File: config.mk
export PLATFORM = ihp-sg13g2
export DESIGN_NAME = mem_access_unit
export DESIGN_NICKNAME = d
export VERILOG_FILES = /design/src/rtl/riscv_lsu_pkg.sv /design/src/rtl/lsu_align.sv /design/src/rtl/mem_access_unit.sv
export SDC_FILE = /design/constraint.sdc
export NUM_CORES = 1
export LEC_CHECK = 0
export ABC_AREA = 1
export BUFFER_PORTS_ARGS = -buffer_cell sg13g2_buf_4
export CAP_MARGIN = 15
export CORE_ASPECT_RATIO = 1.75
export CORE_MARGIN = 20
export CORE_UTILIZATION = 40
export CTS_BUF_LIST = sg13g2_buf_4
export DETAILED_ROUTE_END_ITERATION = 12
export GPL_TIMING_DRIVEN = 0
export PLACE_DENSITY_LB_ADDON = 0.15
export SYNTH_ARGS = -nofsm -noshare
export SYNTH_HDL_FRONTEND = slang
export SYNTH_SLANG_ARGS = --single-unit
File: constraint.sdc
create_clock -name clk -period 1.2 [get_ports clk]
set_input_delay 0.24 -clock clk [delete_from_list [all_inputs] [get_ports clk]]
set_output_delay 0.24 -clock clk [all_outputs]
set_load 0.02 [all_outputs]
File: src/rtl/riscv_lsu_pkg.sv
// Shared definitions for the data-memory access stage: RV32I load/store
// funct3 encodings and the access-FSM state encoding.
package riscv_lsu_pkg;

  // RV32I load/store size and sign encodings (funct3)
  localparam logic [2:0] F3_B  = 3'b000;
  localparam logic [2:0] F3_H  = 3'b001;
  localparam logic [2:0] F3_W  = 3'b010;
  localparam logic [2:0] F3_BU = 3'b100;
  localparam logic [2:0] F3_HU = 3'b101;

  // Access FSM state type and encodings
  typedef logic [1:0] lsu_state_t;

  localparam lsu_state_t ST_IDLE = 2'd0;
  localparam lsu_state_t ST_REQ  = 2'd1;
  localparam lsu_state_t ST_WAIT = 2'd2;
  localparam lsu_state_t ST_DONE = 2'd3;

endpackage

File: src/rtl/lsu_align.sv
// Combinational byte-lane logic for the data-memory access stage:
// legality/alignment check, store byte enables and lane replication,
// and load-data extraction with sign/zero extension.
module lsu_align
  import riscv_lsu_pkg::*;
(
  input  logic        mem_read,
  input  logic        mem_write,
  input  logic [2:0]  funct3,
  input  logic [1:0]  addr_lo,
  input  logic [31:0] store_data,
  input  logic [31:0] rdata,
  output logic [3:0]  be,
  output logic [31:0] wdata,
  output logic        access_err,
  output logic [31:0] load_data
);

  logic        legal_f3;
  logic        misaligned;
  logic [3:0]  store_be;
  logic [31:0] rdata_shift;

  // Legality of funct3 for the operation actually performed, plus alignment.
  // A load wins when both mem_read and mem_write are set.
  always_comb begin
    // NOTE: every signal assigned here gets a default first, so no path can
    // leave it unassigned and infer a latch.
    legal_f3   = 1'b0;
    misaligned = 1'b0;
    if (mem_read) begin
      case (funct3)
        F3_B, F3_BU: legal_f3 = 1'b1;
        F3_H, F3_HU: begin
          legal_f3   = 1'b1;
          misaligned = addr_lo[0];
        end
        F3_W: begin
          legal_f3   = 1'b1;
          misaligned = |addr_lo;
        end
        default: legal_f3 = 1'b0;
      endcase
    end else begin
      case (funct3)
        F3_B: legal_f3 = 1'b1;
        F3_H: begin
          legal_f3   = 1'b1;
          misaligned = addr_lo[0];
        end
        F3_W: begin
          legal_f3   = 1'b1;
          misaligned = |addr_lo;
        end
        default: legal_f3 = 1'b0;
      endcase
    end
    access_err = (mem_read | mem_write) & (~legal_f3 | misaligned);
  end

  // Store lane steering: enables shifted to the addressed lane, data
  // replicated across all lanes so the memory picks the enabled one.
  always_comb begin
    store_be = 4'b1111;
    wdata    = store_data;
    case (funct3)
      F3_B: begin
        store_be = 4'b0001 << addr_lo;
        wdata    = {4{store_data[7:0]}};
      end
      F3_H: begin
        store_be = 4'b0011 << addr_lo;
        wdata    = {2{store_data[15:0]}};
      end
      default: begin
        store_be = 4'b1111;
        wdata    = store_data;
      end
    endcase
    be = mem_read ? 4'b1111 : store_be;
  end

  // Load extract: move the addressed lane down to bit 0, then extend.
  always_comb begin
    rdata_shift = rdata >> {addr_lo, 3'b000};
    case (funct3)
      F3_B:    load_data = {{24{rdata_shift[7]}}, rdata_shift[7:0]};
      F3_H:    load_data = {{16{rdata_shift[15]}}, rdata_shift[15:0]};
      F3_BU:   load_data = {24'h0, rdata_shift[7:0]};
      F3_HU:   load_data = {16'h0, rdata_shift[15:0]};
      default: load_data = rdata_shift;
    endcase
  end

endmodule

File: src/rtl/mem_access_unit.sv
// Data-memory access stage: runs one req/gnt/rvalid bus transaction per
// load/store, stalls the pipeline while it is in flight, and holds the
// extracted load result for write-back.
module mem_access_unit
  import riscv_lsu_pkg::*;
#(
  parameter int ADDR_W = 32
) (
  input  logic              clk,
  input  logic              rst_n,
  input  logic              mem_read,
  input  logic              mem_write,
  input  logic [2:0]        funct3,
  input  logic [ADDR_W-1:0] addr,
  input  logic [31:0]       store_data,
  output logic [31:0]       mem_data,
  output logic              stall,
  output logic              misalign_err,
  output logic              dmem_req,
  output logic              dmem_we,
  output logic [3:0]        dmem_be,
  output logic [ADDR_W-1:0] dmem_addr,
  output logic [31:0]       dmem_wdata,
  input  logic              dmem_gnt,
  input  logic              dmem_rvalid,
  input  logic [31:0]       dmem_rdata
);

  lsu_state_t        state_q, state_d;
  logic              dmem_req_q, dmem_req_d;
  logic              dmem_we_q, dmem_we_d;
  logic [3:0]        dmem_be_q, dmem_be_d;
  logic [ADDR_W-1:0] dmem_addr_q, dmem_addr_d;
  logic [31:0]       dmem_wdata_q, dmem_wdata_d;
  logic [31:0]       mem_data_q, mem_data_d;

  logic        op_valid;
  logic        access_err;
  logic        start;
  logic [3:0]  be_c;
  logic [31:0] wdata_c;
  logic [31:0] load_data;

  lsu_align u_align (
    .mem_read   (mem_read),
    .mem_write  (mem_write),
    .funct3     (funct3),
    .addr_lo    (addr[1:0]),
    .store_data (store_data),
    .rdata      (dmem_rdata),
    .be         (be_c),
    .wdata      (wdata_c),
    .access_err (access_err),
    .load_data  (load_data)
  );

  assign op_valid = mem_read | mem_write;
  assign start    = (state_q == ST_IDLE) & op_valid & ~access_err;

  // The stall must rise in the accepting IDLE cycle itself, so it is
  // combinational; DONE releases the pipeline.
  assign stall        = start | (state_q == ST_REQ) | (state_q == ST_WAIT);
  assign misalign_err = (state_q == ST_IDLE) & op_valid & access_err;

  assign dmem_req   = dmem_req_q;
  assign dmem_we    = dmem_we_q;
  assign dmem_be    = dmem_be_q;
  assign dmem_addr  = dmem_addr_q;
  assign dmem_wdata = dmem_wdata_q;
  assign mem_data   = mem_data_q;

  // Next-state and next-register values for the access FSM
  always_comb begin
    state_d      = state_q;
    dmem_req_d   = dmem_req_q;
    dmem_we_d    = dmem_we_q;
    dmem_be_d    = dmem_be_q;
    dmem_addr_d  = dmem_addr_q;
    dmem_wdata_d = dmem_wdata_q;
    mem_data_d   = mem_data_q;
    case (state_q)
      ST_IDLE: begin
        // Bus outputs are captured once here and stay frozen through REQ.
        if (start) begin
          state_d      = ST_REQ;
          dmem_req_d   = 1'b1;
          dmem_we_d    = mem_write & ~mem_read;
          dmem_be_d    = be_c;
          dmem_addr_d  = {addr[ADDR_W-1:2], 2'b00};
          dmem_wdata_d = wdata_c;
        end
      end
      ST_REQ: begin
        if (dmem_gnt) begin
          dmem_req_d = 1'b0;
          state_d    = dmem_we_q ? ST_DONE : ST_WAIT;
        end
      end
      ST_WAIT: begin
        if (dmem_rvalid) begin
          mem_data_d = load_data;
          state_d    = ST_DONE;
        end
      end
      ST_DONE: state_d = ST_IDLE;
      default: state_d = ST_IDLE;
    endcase
  end

  // State and bus/result registers
  always_ff @(posedge clk or negedge rst_n) begin
    // NOTE: non-blocking assignments here so every flop samples the values
    // from before the edge, independent of statement order.
    if (!rst_n) begin
      state_q      <= ST_IDLE;
      dmem_req_q   <= 1'b0;
      dmem_we_q    <= 1'b0;
      dmem_be_q    <= 4'b0000;
      dmem_addr_q  <= '0;
      dmem_wdata_q <= 32'h0;
      mem_data_q   <= 32'h0;
    end else begin
      state_q      <= state_d;
      dmem_req_q   <= dmem_req_d;
      dmem_we_q    <= dmem_we_d;
      dmem_be_q    <= dmem_be_d;
      dmem_addr_q  <= dmem_addr_d;
      dmem_wdata_q <= dmem_wdata_d;
      mem_data_q   <= mem_data_d;
    end
  end

endmodule

==> flow_summary.ini, run 1 <==
[sta]
max-slew-margin-rel = 0.868
fmax_mhz = 692
drv_fanout = 1
min_period_over_period = 1.20
final-setup-viol-count = 27
rsz0062_at_grt = true
min_period_ps = 1450
slew_viol_final = 0
setup_slack_ps = -245
hold_violations = 0
worstMarginPinSlew_ps = 330
skew_ps = 14.7

[final_layout]
fin_cells = 925
fin_nets = 1022
fin_util = 0.601
layout_commonest_cell = buf_4
finish.instance_area_um2 = 13600
final_cell_mix = buf_4, nand2_1, o21ai_1
antennaDiodeCount = 0
drive_above_1_share = 0.334
areaGrowthSynthToFinish_pct = 45.7
fillCellCount = 1231

[global_routing]
first_global_vias = 5389
grt_pass1_wl_um = 40500
antenna_found_initial = 0
grt_max_degree = 17
grt_overflow = 0
grt_use_total = 0.0992

[worst_hold_path]
hold_path_class = input port to flip-flop
min_path_cells = 3
holdPathEnd = dmem_addr[24]$_DFFE_PN0P_
holdCritStartpoint = addr[24]

[logic_synthesis]
ys_warn_count = 1
synth_seq_cells = 102
synthCells = 621
ys.flop_type = dfrbpq_1
synth_cell_types = 25
syn_area_um2 = 9340
synth-seq-area-share = 0.535
syn_area_per_cell_um2 = 15.0

[critical_path]
r2r-end = dmem_wdata[4]$_DFFE_PN0P_
critPathLaunch = state_q[0]$_DFFE_PN0P_
worstPathRequired_ps = 960
endpoint_kind = primary output
crit_fanout = 3
start_kind = flip-flop
r2r_start = state_q[0]$_DFFE_PN0P_
critPathKind = flip-flop to primary output
crit_arrival_ps = 1210
reg2reg_slack_ps = -80
ff2ff_path_depth = 12

[routing]
wirelength_metal2_um = 14200
via_count = 5248
dr.pass1.iters = 4
metal3_length_um = 12600
wl_per_cell_um = 29.8
drt-initial-drc-count = 293
vias_per_cell = 5.67
wl_metal4_um = 747
detail-route-antenna-nets = 0
routed_wl_um = 27500
drc_errors = 0

[clocking]
clock-sinks = 102
clockBufferDepth = 2
clkLatencyLatePin_ps = 310
tritoncts = done
cts_buffers = 17
clkTransAtPathRegs_ps = 50
cts_root_buf = buf_4
cts_htree_levels = 4

[place]
portBuffers = 205
gp_congestion = 0.592
dp_hpwl_um = 22900
place_area_um2 = 12700
dp_cells = 882

[die]
num_io_pins = 209
nWellTaps = 0
row_count = 52
die_h_um = 242
fp.coreArea_um2 = 22600
die_x_um = 156
fp.dieArea_um2 = 37700
initial_core_util = 0.412

[pwr]
peakVddDrop_uv = 17200
p_leak_nw = 671
total_power_mw = 14.0
powerDensity_nw_per_um2 = 1030

[run_status]
violations = max-fanout violations, negative setup slack
outcome = finished, violations left

[job]
maxCapViolations = 0
## Yosys cell counts (2+ instances only)
cell / number / area (µm²)
nor3_1: 5 / 45.4
inv_4: 2 / 21.8
nand3_1: 6 / 54.4
buf_4: 6 / 87.1
o21ai_1: 103 / 934
nand2_1: 125 / 907
buf_2: 14 / 127
buf_8: 6 / 142
dfrbpq_1: 102 / 5000
nor2_2: 14 / 152
inv_1: 60 / 327
buf_1: 12 / 87.1
a21oi_1: 64 / 581
a21oi_2: 11 / 160
nor2_1: 73 / 530
and2_1: 2 / 18.1
nand2b_1: 8 / 72.6
## how the worst max path moves through the flow
stage | to | slack, ps
2_1_floorplan | stall | 2
3_5_place_dp | mem_data[30]$_DFFE_PN0P_ | -960
5_1_grt | stall | -360
4_1_cts | stall | -420
3_3_place_gp | stall | -210
6_report | stall | -250
## power breakdown
part | internal [mW] | switching (mW)
logic | 2.60 | 2.65
clock network | 0.545 | 0.812
registers | 6.79 | 0.592
## critical path, cell delays in order, from the launching register on
cell,delay (ps)
dfrbpq_2,200
inv_4,30
nand2_2,60
a21oi_2,60
nand3_1,80
buf_4,100
buf_16,70
buf_16,70
buf_16,70
a21oi_2,70
buf_8,90
## through the flow
stage | setup slack, ps | setup TNS [ps] | hold WS, ps
2_1_floorplan | 1.96 | 0 | 326
3_3_place_gp | -212 | -3560 | 280
3_5_place_dp | -961 | -59850 | 284
4_1_cts | -418 | -4450 | 83.6
5_1_grt | -358 | -5670 | 65.4
6_report | -245 | -1500 | 105
## metal layers
| layer | part of all wire | vias to the layer above | GRT usage |
|---|---|---|---|
| Metal3 | 0.46 | 133 | 0.154 |
| Metal1 | - | 2683 | - |
| Metal2 | 0.51 | 2432 | 0.253 |
| Metal4 | 0.027 | 0 | 0.000486 |
| Metal5 | 0 | - | 0 |
## final cells by class
type | instances | area, µm² | share of cell area
Clock inverter | 10 | 54.4 | 0.00400
Multi-Input combinational cell | 416 | 3540 | 0.260
Sequential cell | 102 | 5000 | 0.367
Timing Repair Buffer | 276 | 3800 | 0.279
Inverter | 64 | 388 | 0.0285
Tie cell | 2 | 14.5 | 0.00107
Clock buffer | 17 | 247 | 0.0181
Buffer | 38 | 572 | 0.0420
## logic make-up after synthesis
| logic type | share of synthesized area |
|---|---|
| mux | 0.00194 |
| other cells | 0.000777 |
| buf+inv | 0.0874 |
| flops | 0.535 |
| simple gates | 0.193 |
| compound gates | 0.182 |
## repair_timing
item | 4_1_cts | 5_1_grt
pin swaps | 6 | 6
hold buffers | 0 | 0
resized for setup | 58 | 25
setup buffers | 23 | 2
setup endpoints to repair | 95 | 93
## registers in the layout, summed over array words and instances (netlist names)
| signal | cells |
|---|---|
| state_q | 2 |
| dmem_addr | 30 |
| mem_data | 32 |
| dmem_req | 1 |
| dmem_wdata | 32 |
| dmem_we | 1 |
| dmem_be | 4 |
Note: power is estimated with default switching activity, not from simulation.
==> inputs of run 2 (changes only) <==
--- a/config.mk
+++ b/config.mk
@@ -11,7 +11,7 @@
 export CORE_ASPECT_RATIO = 1.75
 export CORE_MARGIN = 20
 export CORE_UTILIZATION = 40
-export CTS_BUF_LIST = sg13g2_buf_4
+export CTS_BUF_LIST = sg13g2_buf_8
 export DETAILED_ROUTE_END_ITERATION = 12
 export GPL_TIMING_DRIVEN = 0
 export PLACE_DENSITY_LB_ADDON = 0.15
==> run 2 against run 1 <==
Effect of this change: the run still ends with max-fanout violations, negative setup slack unresolved; critical path depth increased by 1; first-iteration DRC count shrank 5.5%; final cell count grew 0.43%; sequential share of layout area down 0.39 points; clock-buffer cell count did not move; combinational power is essentially flat; global-route usage about the same; final area up 1.1%; via count increased by 1.0%; die area is the same; clock power grew 44%; critical path type is now input port to primary output; largest cell class unchanged; highest routed layer unchanged.
==> flow_summary.ini, run 2 (same netlist as run 1, synthesis figures left out) <==
[run_status]
outcome = finished, violations left
violations = max-fanout violations, negative setup slack

[clocking]
cts_root_buf = buf_8
cts_buffers = 17
clkLatencyLatePin_ps = 230
clockBufferDepth = 2
tritoncts = done
cts_hold_buf = 0
clock-sinks = 102
clkTransAtPathRegs_ps = 30
cts_htree_levels = 4

[pwr]
total_power_mw = 14.6
p_leak_nw = 667
swShare = 0.284
switching_power_mw = 4.16
clock_power_share = 0.134
seqPwrFrac = 0.507
p_comb_frac = 0.359
powerDensity_nw_per_um2 = 1060
internal-power_mw = 10.5
peakVddDrop_uv = 17200

[final_layout]
drive_above_1_share = 0.340
antennaDiodeCount = 0
fillCellCount = 1213
areaGrowthSynthToFinish_pct = 47.3
fin_cells = 929
final_cell_mix = buf_4, nand2_1, o21ai_1
layout_commonest_cell = buf_4
fin_nets = 1026

[critical_path]
critPathLaunch = funct3[0]
crit_fanout = 4
r2r-end = dmem_addr[9]$_DFFE_PN0P_
crit_end = stall
crit_chain = buf_4 -> inv_1 -> nand3_1 -> nand2_2 -> nand3_1 -> buf_4 -> buf_16 -> buf_16 -> buf_16 -> a21oi_2 -> buf_8
start_kind = input port
reg2reg_slack_ps = -120
r2r_start = state_q[0]$_DFFE_PN0P_
crit_arrival_ps = 1150
cp_slowest_stage_delay_ps = 120
crit_slowest_cell = nand3_1
worstPathRequired_ps = 960
endpoint_kind = primary output
ff2ff_path_depth = 13
cp_common_cell = buf_16
critPathKind = input port to primary output

[sta]
slew_viol_final = 0
skew_ps = 6.73
holdWs_ps = 172
min_period_over_period = 1.16
fmax_mhz = 721
final-setup-viol-count = 60
worstMarginPinSlew_ps = 319
drv_fanout = 1
setup_slack_ps = -187
max-slew-margin-rel = 0.873
min_period_ps = 1390
hold_violations = 0
rsz0062_at_grt = true

[global_routing]
grt_use_total = 0.0995
grt_max_degree = 17
grt_pass1_wl_um = 40700
antenna_found_initial = 0
grt_overflow = 0
first_global_vias = 5422

[routing]
detail-route-antenna-nets = 0
dr.pass1.iters = 4
vias_per_cell = 5.71
drc_errors = 0
via_count = 5301
wl_per_cell_um = 29.7
drt-initial-drc-count = 277
routed_wl_um = 27600

[die]
initial_core_util = 0.412
fp.dieArea_um2 = 37700
num_io_pins = 209
die_x_um = 156
die_h_um = 242
row_count = 52
nWellTaps = 0
fp.coreArea_um2 = 22600

[place]
gp_congestion = 0.592
dp_hpwl_um = 22900
dp_cells = 882
portBuffers = 205

[worst_hold_path]
hold_path_class = input port to flip-flop

[job]
maxCapViolations = 0
-- run 2: worst min path at each step --
stage	start	end	slack, ps	depth (start not counted)
after floorplan	dmem_wdata[0]$_DFFE_PN0P_	dmem_wdata[0]$_DFFE_PN0P_	330	2
after global placement	dmem_wdata[21]$_DFFE_PN0P_	dmem_wdata[21]$_DFFE_PN0P_	280	2
after detailed placement	dmem_wdata[21]$_DFFE_PN0P_	dmem_wdata[21]$_DFFE_PN0P_	280	2
after CTS	addr[24]	dmem_addr[24]$_DFFE_PN0P_	140	3
after global routing	addr[27]	dmem_addr[27]$_DFFE_PN0P_	140	3
final	addr[24]	dmem_addr[24]$_DFFE_PN0P_	170	3
-- run 2: power by group through the flow --
| stage | clock network [mW] | registers (mW) | logic [mW] |
|---|---|---|---|
| global route | 2.12 | 7.52 | 5.68 |
| global placement | 0 | 7.41 | 4.80 |
| detailed placement | 0 | 7.44 | 4.97 |
| floorplan | 0 | 8.18 | 1.34 |
| finish | 1.96 | 7.41 | 5.25 |
| CTS | 1.99 | 7.42 | 5.27 |
-- run 2: repair_timing --
action	CTS	global route
setup endpoints to repair	99	101
gates resized for setup	63	22
setup buffers	23	6
cloned	0	0
pin swaps	7	6
-- run 2: critical path: cells and delay by family --
family          cells  cell delay [ps]
buf+inv             7              530
compound gates      1               70
simple gates        3              300
-- run 2: routing by layer --
layer,vias to the layer above,part of all wire,track usage,routed length [µm]
Metal1,2690,-,-,-
Metal2,2485,0.52,0.251,14300
Metal3,126,0.45,0.155,12600
Metal4,0,0.029,0.00304,791
Metal5,-,0,0,0
-- run 2: cell type report --
type	count	area, µm²	share of cell area
sequential	102	5000	0.363
timing repair buffer	280	3820	0.278
multi-input combinational	416	3540	0.257
buffer	38	532	0.0386
clock buffer	17	401	0.0291
inverter	64	390	0.0284
clock inverter	10	54.4	0.00396
tie	2	14.5	0.00106
-- run 2: through the flow --
step | utilization | setup WS, ps | TNS [ps] | area [µm²]
after floorplan | - | 1.96 | 0 | 9350
after detailed placement | 0.562 | -961 | -59850 | 12700
after CTS | 0.605 | -356 | -5030 | 13700
after global routing | 0.608 | -283 | -9970 | 13800
after global placement | 0.544 | -212 | -3560 | 12300
final | 0.608 | -187 | -3900 | 13800
==> inputs of run 3 (changes only) <==
--- a/config.mk
+++ b/config.mk
@@ -15,6 +15,7 @@
 export DETAILED_ROUTE_END_ITERATION = 12
 export GPL_TIMING_DRIVEN = 0
 export PLACE_DENSITY_LB_ADDON = 0.15
+export RECOVER_POWER = 25
 export SYNTH_ARGS = -nofsm -noshare
 export SYNTH_HDL_FRONTEND = slang
 export SYNTH_SLANG_ARGS = --single-unit
==> constraint.sdc (replaced) <==
create_clock -name clk -period 1.39 [get_ports clk]
set_input_delay 0.278 -clock clk [delete_from_list [all_inputs] [get_ports clk]]
set_output_delay 0.278 -clock clk [all_outputs]
set_load 0.02 [all_outputs]
==> run 3 against run 2 <==
Effect of this change: the run ends with max-fanout violations unresolved; hold slack better by 46 ps; critical path depth shrank 1; sequential power down 14%; utilization is 2.1 points lower; via count about the same; clock skew is 3.9 ps lower; first-iteration DRC count down 21%; power fell by 17%; setup slack gained 220 ps; sequential cell count did not move; critical path type unchanged.
==> flow_summary.ini, run 3 (same netlist as run 1, synthesis figures left out) <==
[clocking]
cts_buffers = 17
clock-sinks = 102
clkLatencyLatePin_ps = 230
cts_root_buf = buf_8
clockBufferDepth = 2
clkTransAtPathRegs_ps = 30
tritoncts = done
cts_hold_buf = 0
cts_htree_levels = 4

[final_layout]
layout_commonest_cell = buf_4
fillCellCount = 1243
final_cell_mix = buf_4, nand2_1, o21ai_1
areaGrowthSynthToFinish_pct = 42.2
fin_nets = 1025
multi_input_area_um2 = 3550
drive_above_1_share = 0.292
regArea_um2 = 5000
antennaDiodeCount = 0

[sta]
skew_ps = 2.86
max-slew-margin-rel = 0.868
fmax_mhz = 739
holdWs_ps = 219
drv_fanout = 1
slew_viol_final = 0
min_period_ps = 1350
min_period_over_period = 0.973
worstMarginPinSlew_ps = 330
rsz0062_at_grt = true
setup_slack_ps = 37.3
hold_violations = 0
final-setup-viol-count = 0

[die]
die_x_um = 156
fp.dieArea_um2 = 37700
die_h_um = 242
fp.coreArea_um2 = 22600
num_io_pins = 209
initial_core_util = 0.412
row_count = 52
nWellTaps = 0

[critical_path]
cp_common_cell = buf_16
crit_slowest_cell = nand3_1
ff2ff_path_depth = 9
crit_fanout = 4
cp_top_family = buffers and inverters
endpoint_kind = primary output
cp_slowest_stage_delay_ps = 100
crit_cells = 10
worstPathRequired_ps = 1110
cp_num_buf_inv = 6
critPathKind = input port to primary output
crit_arrival_ps = 1070
crit_chain = buf_16 -> inv_1 -> nand3_1 -> nand2_2 -> nand3_1 -> buf_4 -> buf_16 -> buf_16 -> a21oi_2 -> buf_8
start_kind = input port

[global_routing]
grt_pass1_wl_um = 40700
grt_use_total = 0.0994
first_global_vias = 5467
grt_overflow = 0
grt_max_degree = 17
antenna_found_initial = 0

[worst_hold_path]
min_path_cells = 3
hold_path_class = input port to flip-flop

[job]
maxCapViolations = 0

[routing]
drc_errors = 0
wl_per_cell_um = 29.7
detail-route-antenna-nets = 0
drt-initial-drc-count = 220
via_count = 5296
routed_wl_um = 27600
vias_per_cell = 5.71
dr.pass1.iters = 4

[run_status]
violations = max-fanout violations
outcome = finished, violations left

[place]
dp_hpwl_um = 23200
place_ws_ps = -763
gp_congestion = 0.595
portBuffers = 205

[pwr]
p_leak_nw = 686
powerDensity_nw_per_um2 = 916
peakVddDrop_uv = 29900
## run 3: cell type report
type / instances / area share
Sequential cell: 102 / 0.376
Clock buffer: 17 / 0.0302
Tie cell: 2 / 0.00109
Clock inverter: 10 / 0.00410
Timing Repair Buffer: 279 / 0.254
Buffer: 38 / 0.0389
Multi-Input combinational cell: 416 / 0.267
Inverter: 64 / 0.0288
## run 3: stage by stage
step	TNS [ps]	cells	power (mW)	instance area (µm²)	utilization
after floorplan	0	622	8.21	9350	-
after global placement	-115	827	10.5	12300	0.544
after detailed placement	-39200	883	10.7	12700	0.562
after CTS	-477	930	12.6	13600	0.602
after global routing	-67.6	928	12.8	13300	0.587
final	0	928	12.2	13300	0.587
## run 3: layer usage
metal   global-route usage  wire (µm)  part of all wire  up-vias
Metal1                   -          -                 -     2684
Metal2               0.252      14000              0.51     2460
Metal3               0.151      12400              0.45      148
Metal4             0.00705       1180             0.043        4
Metal5                   0          7           0.00025        -
## run 3: path summary, 6_finish.rpt
kind | from | end | slack, ps
setup / recovery | funct3[0] | stall | 40
hold / removal | addr[25] | dmem_addr[25]$_DFFE_PN0P_ | 220
setup reg to reg | state_q[0]$_DFFE_PN0P_ | mem_data[16]$_DFFE_PN0P_ | 130
hold reg to reg | dmem_addr[13]$_DFFE_PN0P_ | dmem_addr[13]$_DFFE_PN0P_ | 290
max in group asynchronous | rst_n | mem_data[18]$_DFFE_PN0P_ | 120
min in group asynchronous | rst_n | mem_data[7]$_DFFE_PN0P_ | 460
## run 3: worst register-to-register path, stage delays in order, from the launching register on
cell and delay (ps):
dfrbpq_1 190, inv_4 30, buf_1 90, nand3_1 80, buf_2 130, inv_1 160
buf_1 140, buf_1 170, nor2_1 80, a21oi_2 70
## run 3: power by group
part	total [mW]	internal (mW)	switching, mW
registers	6.38	5.88	0.493
logic	4.13	1.85	2.28
clock network	1.66	0.914	0.744
total	12.2	8.65	3.52
## run 3: what timing repair did
item / CTS / global route
endpoints found under the setup margin: 88 / 77
hold endpoints to repair: 0 / 0
resized for setup: 42 / 11
setup buffers: 24 / 6
pin swaps: 9 / 7
